## src/rtl/cim_sched.sv

```systemverilog
// rtl/cim_sched.sv - CIM_Unit control scheduler: STD-port weight load/readback FSM and compute issue pipe
`timescale 1ns/1ps
module cim_sched #(
  parameter int NUM_CORE = 8,
  parameter int ROWS     = 64,
  parameter int CIM_LAT  = 2,
  parameter int RD_LAT   = 1,
  localparam int CORE_W  = $clog2(NUM_CORE),
  localparam int ROW_W   = $clog2(ROWS)
) (
  input  logic                clk,
  input  logic                rst_n,
  input  logic                wl_start,
  input  logic [CORE_W-1:0]   wl_core,
  output logic                start_ready,
  input  logic                wl_valid,
  output logic                wl_ready,
  input  logic                rd_req,
  input  logic [CORE_W-1:0]   rd_core,
  input  logic [ROW_W-1:0]    rd_row,
  output logic                rd_ready,
  output logic                rd_done,
  input  logic                cmp_valid,
  input  logic [CORE_W-1:0]   cmp_core,
  output logic                cmp_ready,
  output logic                cmp_err,
  output logic                psum_valid,
  output logic                STDW,
  output logic                STDR,
  output logic [CORE_W-1:0]   STD_Core_A,
  output logic [ROW_W-1:0]    STD_row_A,
  output logic                CIM_en,
  output logic [CORE_W-1:0]   CIM_Core_A,
  output logic [NUM_CORE-1:0] core_loaded
);

  typedef enum logic [1:0] {IDLE, WRITE, READ} state_t;

  state_t              state, state_nxt;
  logic                init_done;
  logic [ROW_W-1:0]    row_cnt;
  logic [RD_LAT-1:0]   rd_pipe;
  logic [CIM_LAT-1:0]  psum_pipe;
  logic                wl_acc, rd_acc, cmp_acc, last_row;

  // init_done keeps the handshake outputs low while reset is asserted
  assign start_ready = init_done && (state == IDLE);
  assign rd_ready    = start_ready && !wl_start;
  assign wl_ready    = (state == WRITE);
  assign STDW        = wl_ready && wl_valid;
  assign STDR        = (state == READ);
  assign STD_row_A   = row_cnt;
  assign cmp_ready   = init_done && !(wl_ready && (cmp_core == STD_Core_A));
  assign rd_done     = rd_pipe[RD_LAT-1];
  assign psum_valid  = psum_pipe[CIM_LAT-1];

  assign wl_acc   = start_ready && wl_start;
  assign rd_acc   = rd_ready && rd_req;
  assign cmp_acc  = cmp_valid && cmp_ready;
  assign last_row = (row_cnt == ROW_W'(ROWS - 1));

  always_comb begin
    state_nxt = state;
    case (state)
      IDLE: begin
        if (wl_acc)      state_nxt = WRITE;
        else if (rd_acc) state_nxt = READ;
      end
      WRITE:   if (STDW && last_row) state_nxt = IDLE;
      READ:    state_nxt = IDLE;
      default: state_nxt = IDLE;
    endcase
  end

  always_ff @(posedge clk or negedge rst_n) begin
    if (!rst_n) begin
      state       <= IDLE;
      init_done   <= 1'b0;
      STD_Core_A  <= '0;
      row_cnt     <= '0;
      core_loaded <= '0;
    end else begin
      state     <= state_nxt;
      init_done <= 1'b1;
      if (wl_acc) begin
        STD_Core_A           <= wl_core;
        row_cnt              <= '0;
        core_loaded[wl_core] <= 1'b0;
      end else if (rd_acc) begin
        STD_Core_A <= rd_core;
        row_cnt    <= rd_row;
      end else if (STDW) begin
        row_cnt <= row_cnt + 1'b1;
        if (last_row) core_loaded[STD_Core_A] <= 1'b1;
      end
    end
  end

  // Compute issue runs independently of the STD FSM; one issue per cycle
  always_ff @(posedge clk or negedge rst_n) begin
    if (!rst_n) begin
      CIM_en     <= 1'b0;
      CIM_Core_A <= '0;
      cmp_err    <= 1'b0;
      psum_pipe  <= '0;
      rd_pipe    <= '0;
    end else begin
      CIM_en  <= cmp_acc && core_loaded[cmp_core];
      cmp_err <= cmp_acc && !core_loaded[cmp_core];
      if (cmp_acc && core_loaded[cmp_core]) CIM_Core_A <= cmp_core;
      psum_pipe[0] <= CIM_en;
      for (int i = 1; i < CIM_LAT; i++) psum_pipe[i] <= psum_pipe[i-1];
      rd_pipe[0] <= STDR;
      for (int i = 1; i < RD_LAT; i++) rd_pipe[i] <= rd_pipe[i-1];
    end
  end

endmodule
```

## config.mk

```make
export PLATFORM = asap7
export DESIGN_NAME = cim_sched
export DESIGN_NICKNAME = d
export VERILOG_FILES = /design/src/rtl/cim_sched.sv
export SDC_FILE = /design/constraint.sdc
export NUM_CORES = 1
export LEC_CHECK = 0
export BUFFER_PORTS_ARGS = -buffer_cell BUFx2_ASAP7_75t_R
export CAP_MARGIN = 5
export CORE_MARGIN = 0.75
export CORE_UTILIZATION = 45
export CORNER = BC
export CTS_BUF_LIST = BUFx4_ASAP7_75t_R BUFx8_ASAP7_75t_R
export CTS_CLUSTER_DIAMETER = 50
export DETAILED_ROUTE_END_ITERATION = 7
export PLACE_DENSITY = 0.8
export SETUP_SLACK_MARGIN = 50.0
export SLEW_MARGIN = 20
export SYNTH_ARGS = -nofsm -noshare
export SYNTH_HDL_FRONTEND = slang
export SYNTH_SLANG_ARGS = --single-unit
```

## constraint.sdc

```tcl
# times in ps, capacitances in fF
create_clock -name clk -period 190 [get_ports clk]
set_input_delay 38 -clock clk [delete_from_list [all_inputs] [get_ports clk]]
set_output_delay 38 -clock clk [all_outputs]
set_load 3 [all_outputs]
```

# --- After elaboration in Yosys (flattened, before gate mapping) ---
# Cells that the tools add are included.
op_classes:
  addsub: 1
  magnitude_cmp: 5
  n_eq_ne: 7
  n_mux: 19
  bitwise: 3
  reduce_logical: 23
ops:
  columns: ["cell", "n"]
  rows:
  - ["$mux W8", 4]
  - ["$mux W6", 3]
  - ["$logic_and A1 B1 Y1", 13]
  - ["$lt A3 B4 Y1 const B", 3]
  - ["$and A8 B8 Y8", 1]
  - ["$not A8 Y8", 1]
  - ["$or A8 B8 Y8", 1]
  - ["$add A6 B1 Y6 const B", 1]
  - ["$demux W1 S3", 2]
  - ["$eq A6 B6 Y1 const B", 1]
  - ["$ge A3 B1 Y1 const B", 2]
  - ["$mux W2", 3]
  - ["$mux W3", 2]
  - ["$reduce_bool A2 Y1", 3]
  - ["$pmux W2 S2", 1]
  - ["$bmux W1 S3", 1]
  - ["$eq A3 B3 Y1", 1]
  - ["$logic_not A1 Y1", 3]
  - ["$mux W1", 3]
  - ["$ne A3 B3 Y1 const B", 1]
  - ["$reduce_and A3 Y1", 1]
  - ["$reduce_bool A3 Y1", 1]
  - ["$eq A2 B1 Y1 const B", 1]
  - ["$eq A2 B2 Y1 const B", 1]
  - ["4 further kinds", 4]
word_totals:
  reg_bits: 28
  input_bits: 21
  output_inout_bits: 30
  wordCells: 68

# --- Logic depth before layout (Yosys ltp) ---
# Gate-level depths: netlist of run 1.
logic_depth:
  depth_word: 9
  mapped_depth: 8
  depth_no_buf: 6

# --- Worst setup path after synthesis of run 1 ---
# No wires, ideal clock.
synth_timing:
  kind: "flip-flop to flip-flop"
  start: "register STD_Core_A[0]"
  end: "register CIM_Core_A[1]"
  setup_ps: 15.1
  arrival_ps: 167.6
  t_required_ps: 174.9
  path_slack_ps: 7.3
  stages_incl_launch_ff: 6
  n_path_buf: 0
  synth_period_minus_slack_ps: 182.7
  path_cell_list: "DFFASRHQNx1 -> XNOR2x2 -> OR5x1 -> AND3x2 -> OA211x2 -> AOI21x1"
synth_between:
  elab_chain_len: 6
synth_lines:
  columns: ["element", "line_no", "text"]
  rows:
  - ["from (decl)", "30", "output logic [CORE_W-1:0] STD_Core_A,"]
  - ["from (signal assigned)", "86", "STD_Core_A <= wl_core;"]
  - ["from (signal assigned)", "90", "STD_Core_A <= rd_core;"]
  - ["$eq A3 B3 Y1", "53", "assign cmp_ready = init_done && !(wl_ready && (cmp_core == STD_Core_A));"]
  - ["$logic_and A1 B1 Y1", "53", null]
  - ["$logic_not A1 Y1", "53", null]
  - ["$logic_and A1 B1 Y1", "53", null]
  - ["$logic_and A1 B1 Y1", "59", "assign cmp_acc = cmp_valid && cmp_ready;"]
  - ["$logic_and A1 B1 Y1", "110", "if (cmp_acc && core_loaded[cmp_core]) CIM_Core_A <= cmp_core;"]
  - ["to (signal assigned)", "110", null]
  - ["to (decl)", "33", "output logic [CORE_W-1:0] CIM_Core_A,"]
# No other way between the ends.
# A chain may end at the register's enable or synchronous reset.

# --- Worst setup path after layout of run 1 ---
layout_timing:
  start: "register STD_Core_A[2]"
  end: "output cmp_ready"
layout_between:
  elab_chain_len: 4
layout_lines:
  columns: ["element", "line_no", "text"]
  rows:
  - ["$eq A3 B3 Y1", "53", null]
  - ["$logic_and A1 B1 Y1", "53", null]
  - ["$logic_not A1 Y1", "53", null]
  - ["$logic_and A1 B1 Y1", "53", null]
  - ["to (decl)", "25", "output logic cmp_ready,"]
# No other way between the ends.

==> results.txt, run 1 <==
Worst EP required: 152 ps
Tcrit/Tclk final: 1.15
Slowest CP cell: DFFASRHQNx1
Core Area: 50.8 um^2
Grt total ovfl: 0
Vias per cell: 6.13
Worst hold margin: 5.52 ps
Critical path buffer and inverter count: 1
Clock buffer depth: 2
Final-report max-slew violation count: 0
Outcome: complete, but fails checks
Slowest stage delay, CP: 47 ps
FP Rows: 26
Worst min path class: primary input to asynchronous set/reset pin
Fmax achieved: 4600 MHz
Startpoint types: flop
Finished Core Util: 0.774
Syn Area/Cell: 0.132 um^2
Overall Power: 1570 uW
Num Clock Sinks: 28
Syn-to-layout area delta: 65.9%
Critical path class: flop to primary output
Starting Density: 0.467
Fill count: 209
Leak: 0.0243 uW
Most common cell after layout, fill and taps aside: BUFx3
Number of synthesized register bits: 28
Dpl cells: 317
Largest net degree at the start of global routing: 29
Setup violators final: 5
Failing checks: setup timing
Period minus WS final: 218 ps
DR vias: 2306
Skew-Pair Late Insertion Delay: 42 ps
CP Launch Point: STD_Core_A[2]
Drt first pass iters: 3
First-pass GRT wire length: 979 um
# hold bufs at CTS: 0
Critical path fanouts, max: 2
Total CTS buffers: 3
H-tree levels: 1
Post-synthesis cell type count: 29
Cell family with most CP delay: simple AND/OR/NAND/NOR gates
Final GP Congestion: 0.525
Crit path arrival time: 180 ps
Initial drt markers: 36
Syn. warnings: 1
Drt total wl: 666 um
Die height: 8.76 um
Pwr Density: 40000 nW/um^2
Worst-path cell chain: XNOR2x2 -> OR5x1 -> AND2x2 -> BUFx6f
Setup repair after global routing missed its margin: true
N_diodes: 0
Commonest non-fill, non-tap cells in the layout: 76 x BUFx3, 29 x TIEHIx1, 28 x DFFASRHQNx1, 28 x INVx1
Type of destination of the critical path: primary output
Clock slew at reported path FFs: 22 ps
All-Layer GR Usage: 0.0997
# IOs: 51
Worst Slack Setup Final: -27.6 ps
Fin. Hold Viols: 0
Root buf cell: BUFx4
Fin cells: 376
Port Buf Inserts: 50
Clock Skew: 2.56 ps
Vias in the first global route: 2140
Ratio of cells with drive above 1 in the final layout: 0.556
DRC errors left: 0
Antenna Nets Post-Route: 0
Layout Nets: 346
Post-synthesis sequential area ratio: 0.448
Slew HR: 0.695
Peak supply drop: 9470 uV
Die ar.: 76.7 um^2
Die W: 8.76 um
Synth Instances: 179
Max_cap viols: 0
Post-DR wirelength/cell: 1.77 um
RR Startpoint: STD_Core_A[2]
CTS tree: built
Synthesized cell area: 23.7 um^2
Slew @ Worst Pin: 97.6 ps
DP HPWL: 404 um
## logic make-up (layout without fill, tap and decap cells)
family          after synthesis  after routing  synth area share
compound gates               53             53             0.232
xor+xnor                      4              4            0.0277
buf+inv                      43            160            0.0978
flops                        28             28             0.448
other cells                   1             29           0.00185
simple gates                 50             50             0.193
## state kept, by name, indices dropped and copies added, names as in the netlist
name         flops
core_loaded      8
STD_row_A        6
CIM_Core_A       3
STD_Core_A       3
psum_pipe        2
state            2
CIM_en           1
cmp_err          1
init_done        1
rd_done          1
## power breakdown
group	switching, uW	internal (uW)
clock network	68.3	62.0
registers	62.2	323
logic	446	610
## per-layer routing
metal / up-vias / routed length, um / GRT usage
M1: 847 / - / -
M2: 1227 / 225 / 0.220
M3: 201 / 342 / 0.210
M4: 31 / 76 / 0.0247
M5: 0 / 21 / 0.0287
M6: 0 / 0 / 0
M7: - / 0 / 0
## Yosys cell counts (all sizes together)
cell       number  area share
OAI21           2      0.0098
OR2             2      0.0074
AND4            2      0.0086
OR5             2      0.0098
NAND2           5       0.018
DFFASRHQN      28        0.45
AOI21          10       0.049
AO22            3       0.017
XNOR2           4       0.028
AO32            4       0.020
OA21            4       0.017
NOR2           10       0.039
OR4             1      0.0043
AO21           24       0.090
INV            38       0.073
TIEHI           1      0.0018
AND2           17       0.063
AND3            8       0.030
OR3             2      0.0074
AND5            1      0.0049
OA211           6       0.030
BUF             5       0.025
## cell type report
class                      instances  area [um^2]  area share
sequential                        28         10.6       0.270
timing repair buffer             118         11.3       0.288
multi-input combinational        107         12.2       0.310
inverter                          38         1.94      0.0493
tie                               29         1.27      0.0323
clock buffer                       4        0.481      0.0122
tap                               52         1.52      0.0386
## path summary, 6_finish.rpt
path / end / slack [ps] / cells past startpoint
max: cmp_ready / -28 / 4
min: CIM_Core_A[0] / 6 / 1
max reg2reg: CIM_Core_A[1] / -1 / 6
min reg2reg: psum_pipe[1] / 32 / 1
max in group asynchronous: state[0] / 161 / 1
min in group clk: STD_Core_A[2] / 7 / 2
## worst register-to-register path, stage by stage (launching register included)
cell	delay, ps
DFFASRHQNx1	47
XNOR2x2	27
OR5x1	34
BUFx3	15
AND3x4	18
OA211x2	27
AOI21x1	10
## metrics by stage
| step | area [um^2] | setup slack (ps) | TNS, ps |
|---|---|---|---|
| floorplan | 25.4 | 12.1 | 0 |
| global placement | 31.2 | 6.78 | 0 |
| detailed placement | 31.2 | 5.15 | 0 |
| CTS | 37.6 | -28.3 | -34.4 |
| global route | 39.3 | -32.0 | -63.5 |
| finish | 39.3 | -27.6 | -38.1 |
## what timing repair did
item,CTS,global route
pin swaps,16,4
setup buffers,38,17
endpoints found under the setup margin,53,54
resized for setup,84,6
Note: power is estimated with default switching activity, not from simulation.
==> inputs of run 2 (changes only) <==
--- a/config.mk
+++ b/config.mk
@@ -5,7 +5,6 @@
 export SDC_FILE = /design/constraint.sdc
 export NUM_CORES = 1
 export LEC_CHECK = 0
-export BUFFER_PORTS_ARGS = -buffer_cell BUFx2_ASAP7_75t_R
 export CAP_MARGIN = 5
 export CORE_MARGIN = 0.75
 export CORE_UTILIZATION = 45
@@ -13,7 +12,8 @@
 export CTS_BUF_LIST = BUFx4_ASAP7_75t_R BUFx8_ASAP7_75t_R
 export CTS_CLUSTER_DIAMETER = 50
 export DETAILED_ROUTE_END_ITERATION = 7
-export PLACE_DENSITY = 0.8
+export DONT_BUFFER_PORTS = 1
+export PLACE_DENSITY = 0.71
 export SETUP_SLACK_MARGIN = 50.0
 export SLEW_MARGIN = 20
 export SYNTH_ARGS = -nofsm -noshare
==> results.txt, run 2 (synthesis results as in run 1) <==
Startpoint types: flop (unchanged)
Pwr Density: 38500 nW/um^2 (was 40000 nW/um^2)
Post-route design area: 32.7 um^2 (was 39.3 um^2)
Type of destination of the critical path: primary output (unchanged)
Outcome: complete, but fails checks (unchanged)
Worst Slack Setup Final: -15.4 ps (was -27.6 ps)
Setup repair after global routing missed its margin: true (unchanged)
Flop pwr share: 0.313 (was 0.245)
Final GP Congestion: 0.521 (was 0.525)
Layout Nets: 277 (was 346)
DRC errors left: 0 (unchanged)
Ratio of cells with drive above 1 in the final layout: 0.465 (was 0.556)
Critical path fanouts, max: 2 (unchanged)
Worst EP required: 152 ps (about the same)
Overall Power: 1260 uW (was 1570 uW)
Clock slew at reported path FFs: 21 ps (was 22 ps)
Setup violators final: 2 (was 5)
Critical path class: flop to primary output (unchanged)
Vias in the first global route: 1780 (was 2140)
Drt first pass iters: 2 (was 3)
WL M4: 71 um (was 76 um)
Fill count: 246 (was 209)
Area of the multi-input gates: 12.1 um^2 (was 12.2 um^2)
Vias per cell: 6.29 (was 6.13)
N_diodes: 0 (unchanged)
Wl on M2: 172 um (was 225 um)
Total CTS buffers: 3 (unchanged)
Tcrit/Tclk final: 1.08 (was 1.15)
Syn-to-layout area delta: 37.8% (was 65.9%)
Most common cell after layout, fill and taps aside: BUFx3 (unchanged)
Grt total ovfl: 0 (unchanged)
Fin. Hold Viols: 0 (unchanged)
Sw frac: 0.406 (was 0.367)
Period minus WS final: 205 ps (was 218 ps)
First-pass GRT wire length: 838 um (was 979 um)
Reg with most FFs: core_loaded (unchanged)
Finished Core Util: 0.643 (was 0.774)
Clk pwr share: 0.081 (was 0.083)
Root buf cell: BUFx4 (unchanged)
Starting Density: 0.467 (unchanged)
CTS tree: built (unchanged)
Logic gate share of total power: 0.606 (was 0.672)
Drt total wl: 531 um (was 666 um)
# IOs: 51 (unchanged)
Initial drt markers: 22 (was 36)
H-tree levels: 1 (unchanged)
FP Rows: 26 (unchanged)
Sw power: 511 uW (was 577 uW)
Worst min path class: primary input to asynchronous set/reset pin (unchanged)
Crit path arrival time: 167 ps (was 180 ps)
DR vias: 1926 (was 2306)
Clock buffer depth: 2 (unchanged)
DP HPWL: 383 um (was 404 um)
Slew HR: 0.705 (was 0.695)
Antenna Nets Post-Route: 0 (unchanged)
Peak supply drop: 7700 uV (was 9470 uV)
Largest net degree at the start of global routing: 29 (unchanged)
Die W: 8.76 um (unchanged)
Slew @ Worst Pin: 94.3 ps (was 97.6 ps)
Skew-Pair Late Insertion Delay: 41 ps (was 42 ps)
Fmax achieved: 4870 MHz (was 4600 MHz)
Failing checks: setup timing (unchanged)
All-Layer GR Usage: 0.0866 (was 0.0997)
Max_cap viols: 0 (unchanged)
Reg area: 10.6 um^2 (unchanged)
M3 WL post-DR: 258 um (was 342 um)
Post-place instance area: 27.1 um^2 (was 31.2 um^2)
Clock Skew: 2.50 ps (was 2.56 ps)
Core Area: 50.8 um^2 (unchanged)
Commonest non-fill, non-tap cells in the layout: 37 x BUFx3, 29 x TIEHIx1, 28 x DFFASRHQNx1, 22 x AO21x1, 15 x INVx1 (was 76 x BUFx3, 29 x TIEHIx1, 28 x DFFASRHQNx1, 28 x INVx1)
Die ar.: 76.7 um^2 (unchanged)
Die height: 8.76 um (unchanged)
P_int: 746 uW (was 995 uW)
Post-DR wirelength/cell: 1.74 um (was 1.77 um)
Num Clock Sinks: 28 (unchanged)
Leak: 0.0185 uW (was 0.0243 uW)
Final-report max-slew violation count: 0 (unchanged)
Largest register FFs: 8 (unchanged)
Port Buf Inserts: 0 (was 50)
run 2: cell count changes in the layout (fill, tap and decap cells not counted), moves of 7 or more:
cell	previous run	this run
BUFx3	76	37
BUFx6f	22	6
BUFx2	20	5
INVx1	28	15
INVx2	4	14
INVx4	0	7
run 2: worst max-delay path, cell delays in order (launching register included):
cell,delay (ps)
DFFASRHQNx1,47
XNOR2x2,26
OR5x1,36
AND2x4,18
run 2: power by group through the flow:
stage          registers (uW)  logic [uW]  clock network, uW
6_report                  394         761                102
4_1_cts                   392         720                103
3_3_place_gp              403         519                  0
2_1_floorplan             411         438                  0
5_1_grt                   398         791                109
3_5_place_dp              404         523                  0
run 2: worst paths after layout:
check                               from             to  slack (ps)  depth (start not counted)
max in group asynchronous          rst_n      init_done         161                          1
setup reg to reg           STD_Core_A[2]  CIM_Core_A[1]        -0.8                          6
hold / removal                     rst_n  CIM_Core_A[2]           7                          1
setup / recovery           STD_Core_A[2]      cmp_ready         -15                          3
hold reg to reg             psum_pipe[0]   psum_pipe[1]          31                          1
min in group clk              rd_core[1]  STD_Core_A[1]           9                          2
run 2: metrics by stage:
stage	std cells	TNS [ps]	setup slack, ps	hold slack, ps
finish	306	-16.2	-15.4	7.01
floorplan	207	0	12.1	21.1
global route	306	-28.9	-19.8	7.50
global placement	263	0	11.9	22.0
detailed placement	263	0	11.0	21.8
CTS	298	-19.8	-17.8	7.93
run 2: routing by layer:
metal,part of all wire,vias up,global-route usage
M1,-,708,-
M2,0.32,1042,0.175
M3,0.49,143,0.180
M4,0.13,33,0.0360
M5,0.055,0,0.0316
M7,0,-,0
M6,0,0,0
run 2: layout make-up:
type | instances | share of cell area
Clock buffer | 3 | 0.00938
Inverter | 38 | 0.0692
Multi-Input combinational cell | 107 | 0.371
Sequential cell | 28 | 0.325
Tap cell | 52 | 0.0464
Tie cell | 29 | 0.0388
Timing Repair Buffer | 48 | 0.137
Timing Repair inverter | 1 | 0.00268
run 2: timing repair:
item                                    CTS  global route
cloned                                    1             0
setup buffers                            26             8
pin swaps                                17             8
endpoints found under the setup margin   47            49
hold endpoints to repair                 31             0
gates resized for setup                  54             2
hold buffers                              5             0
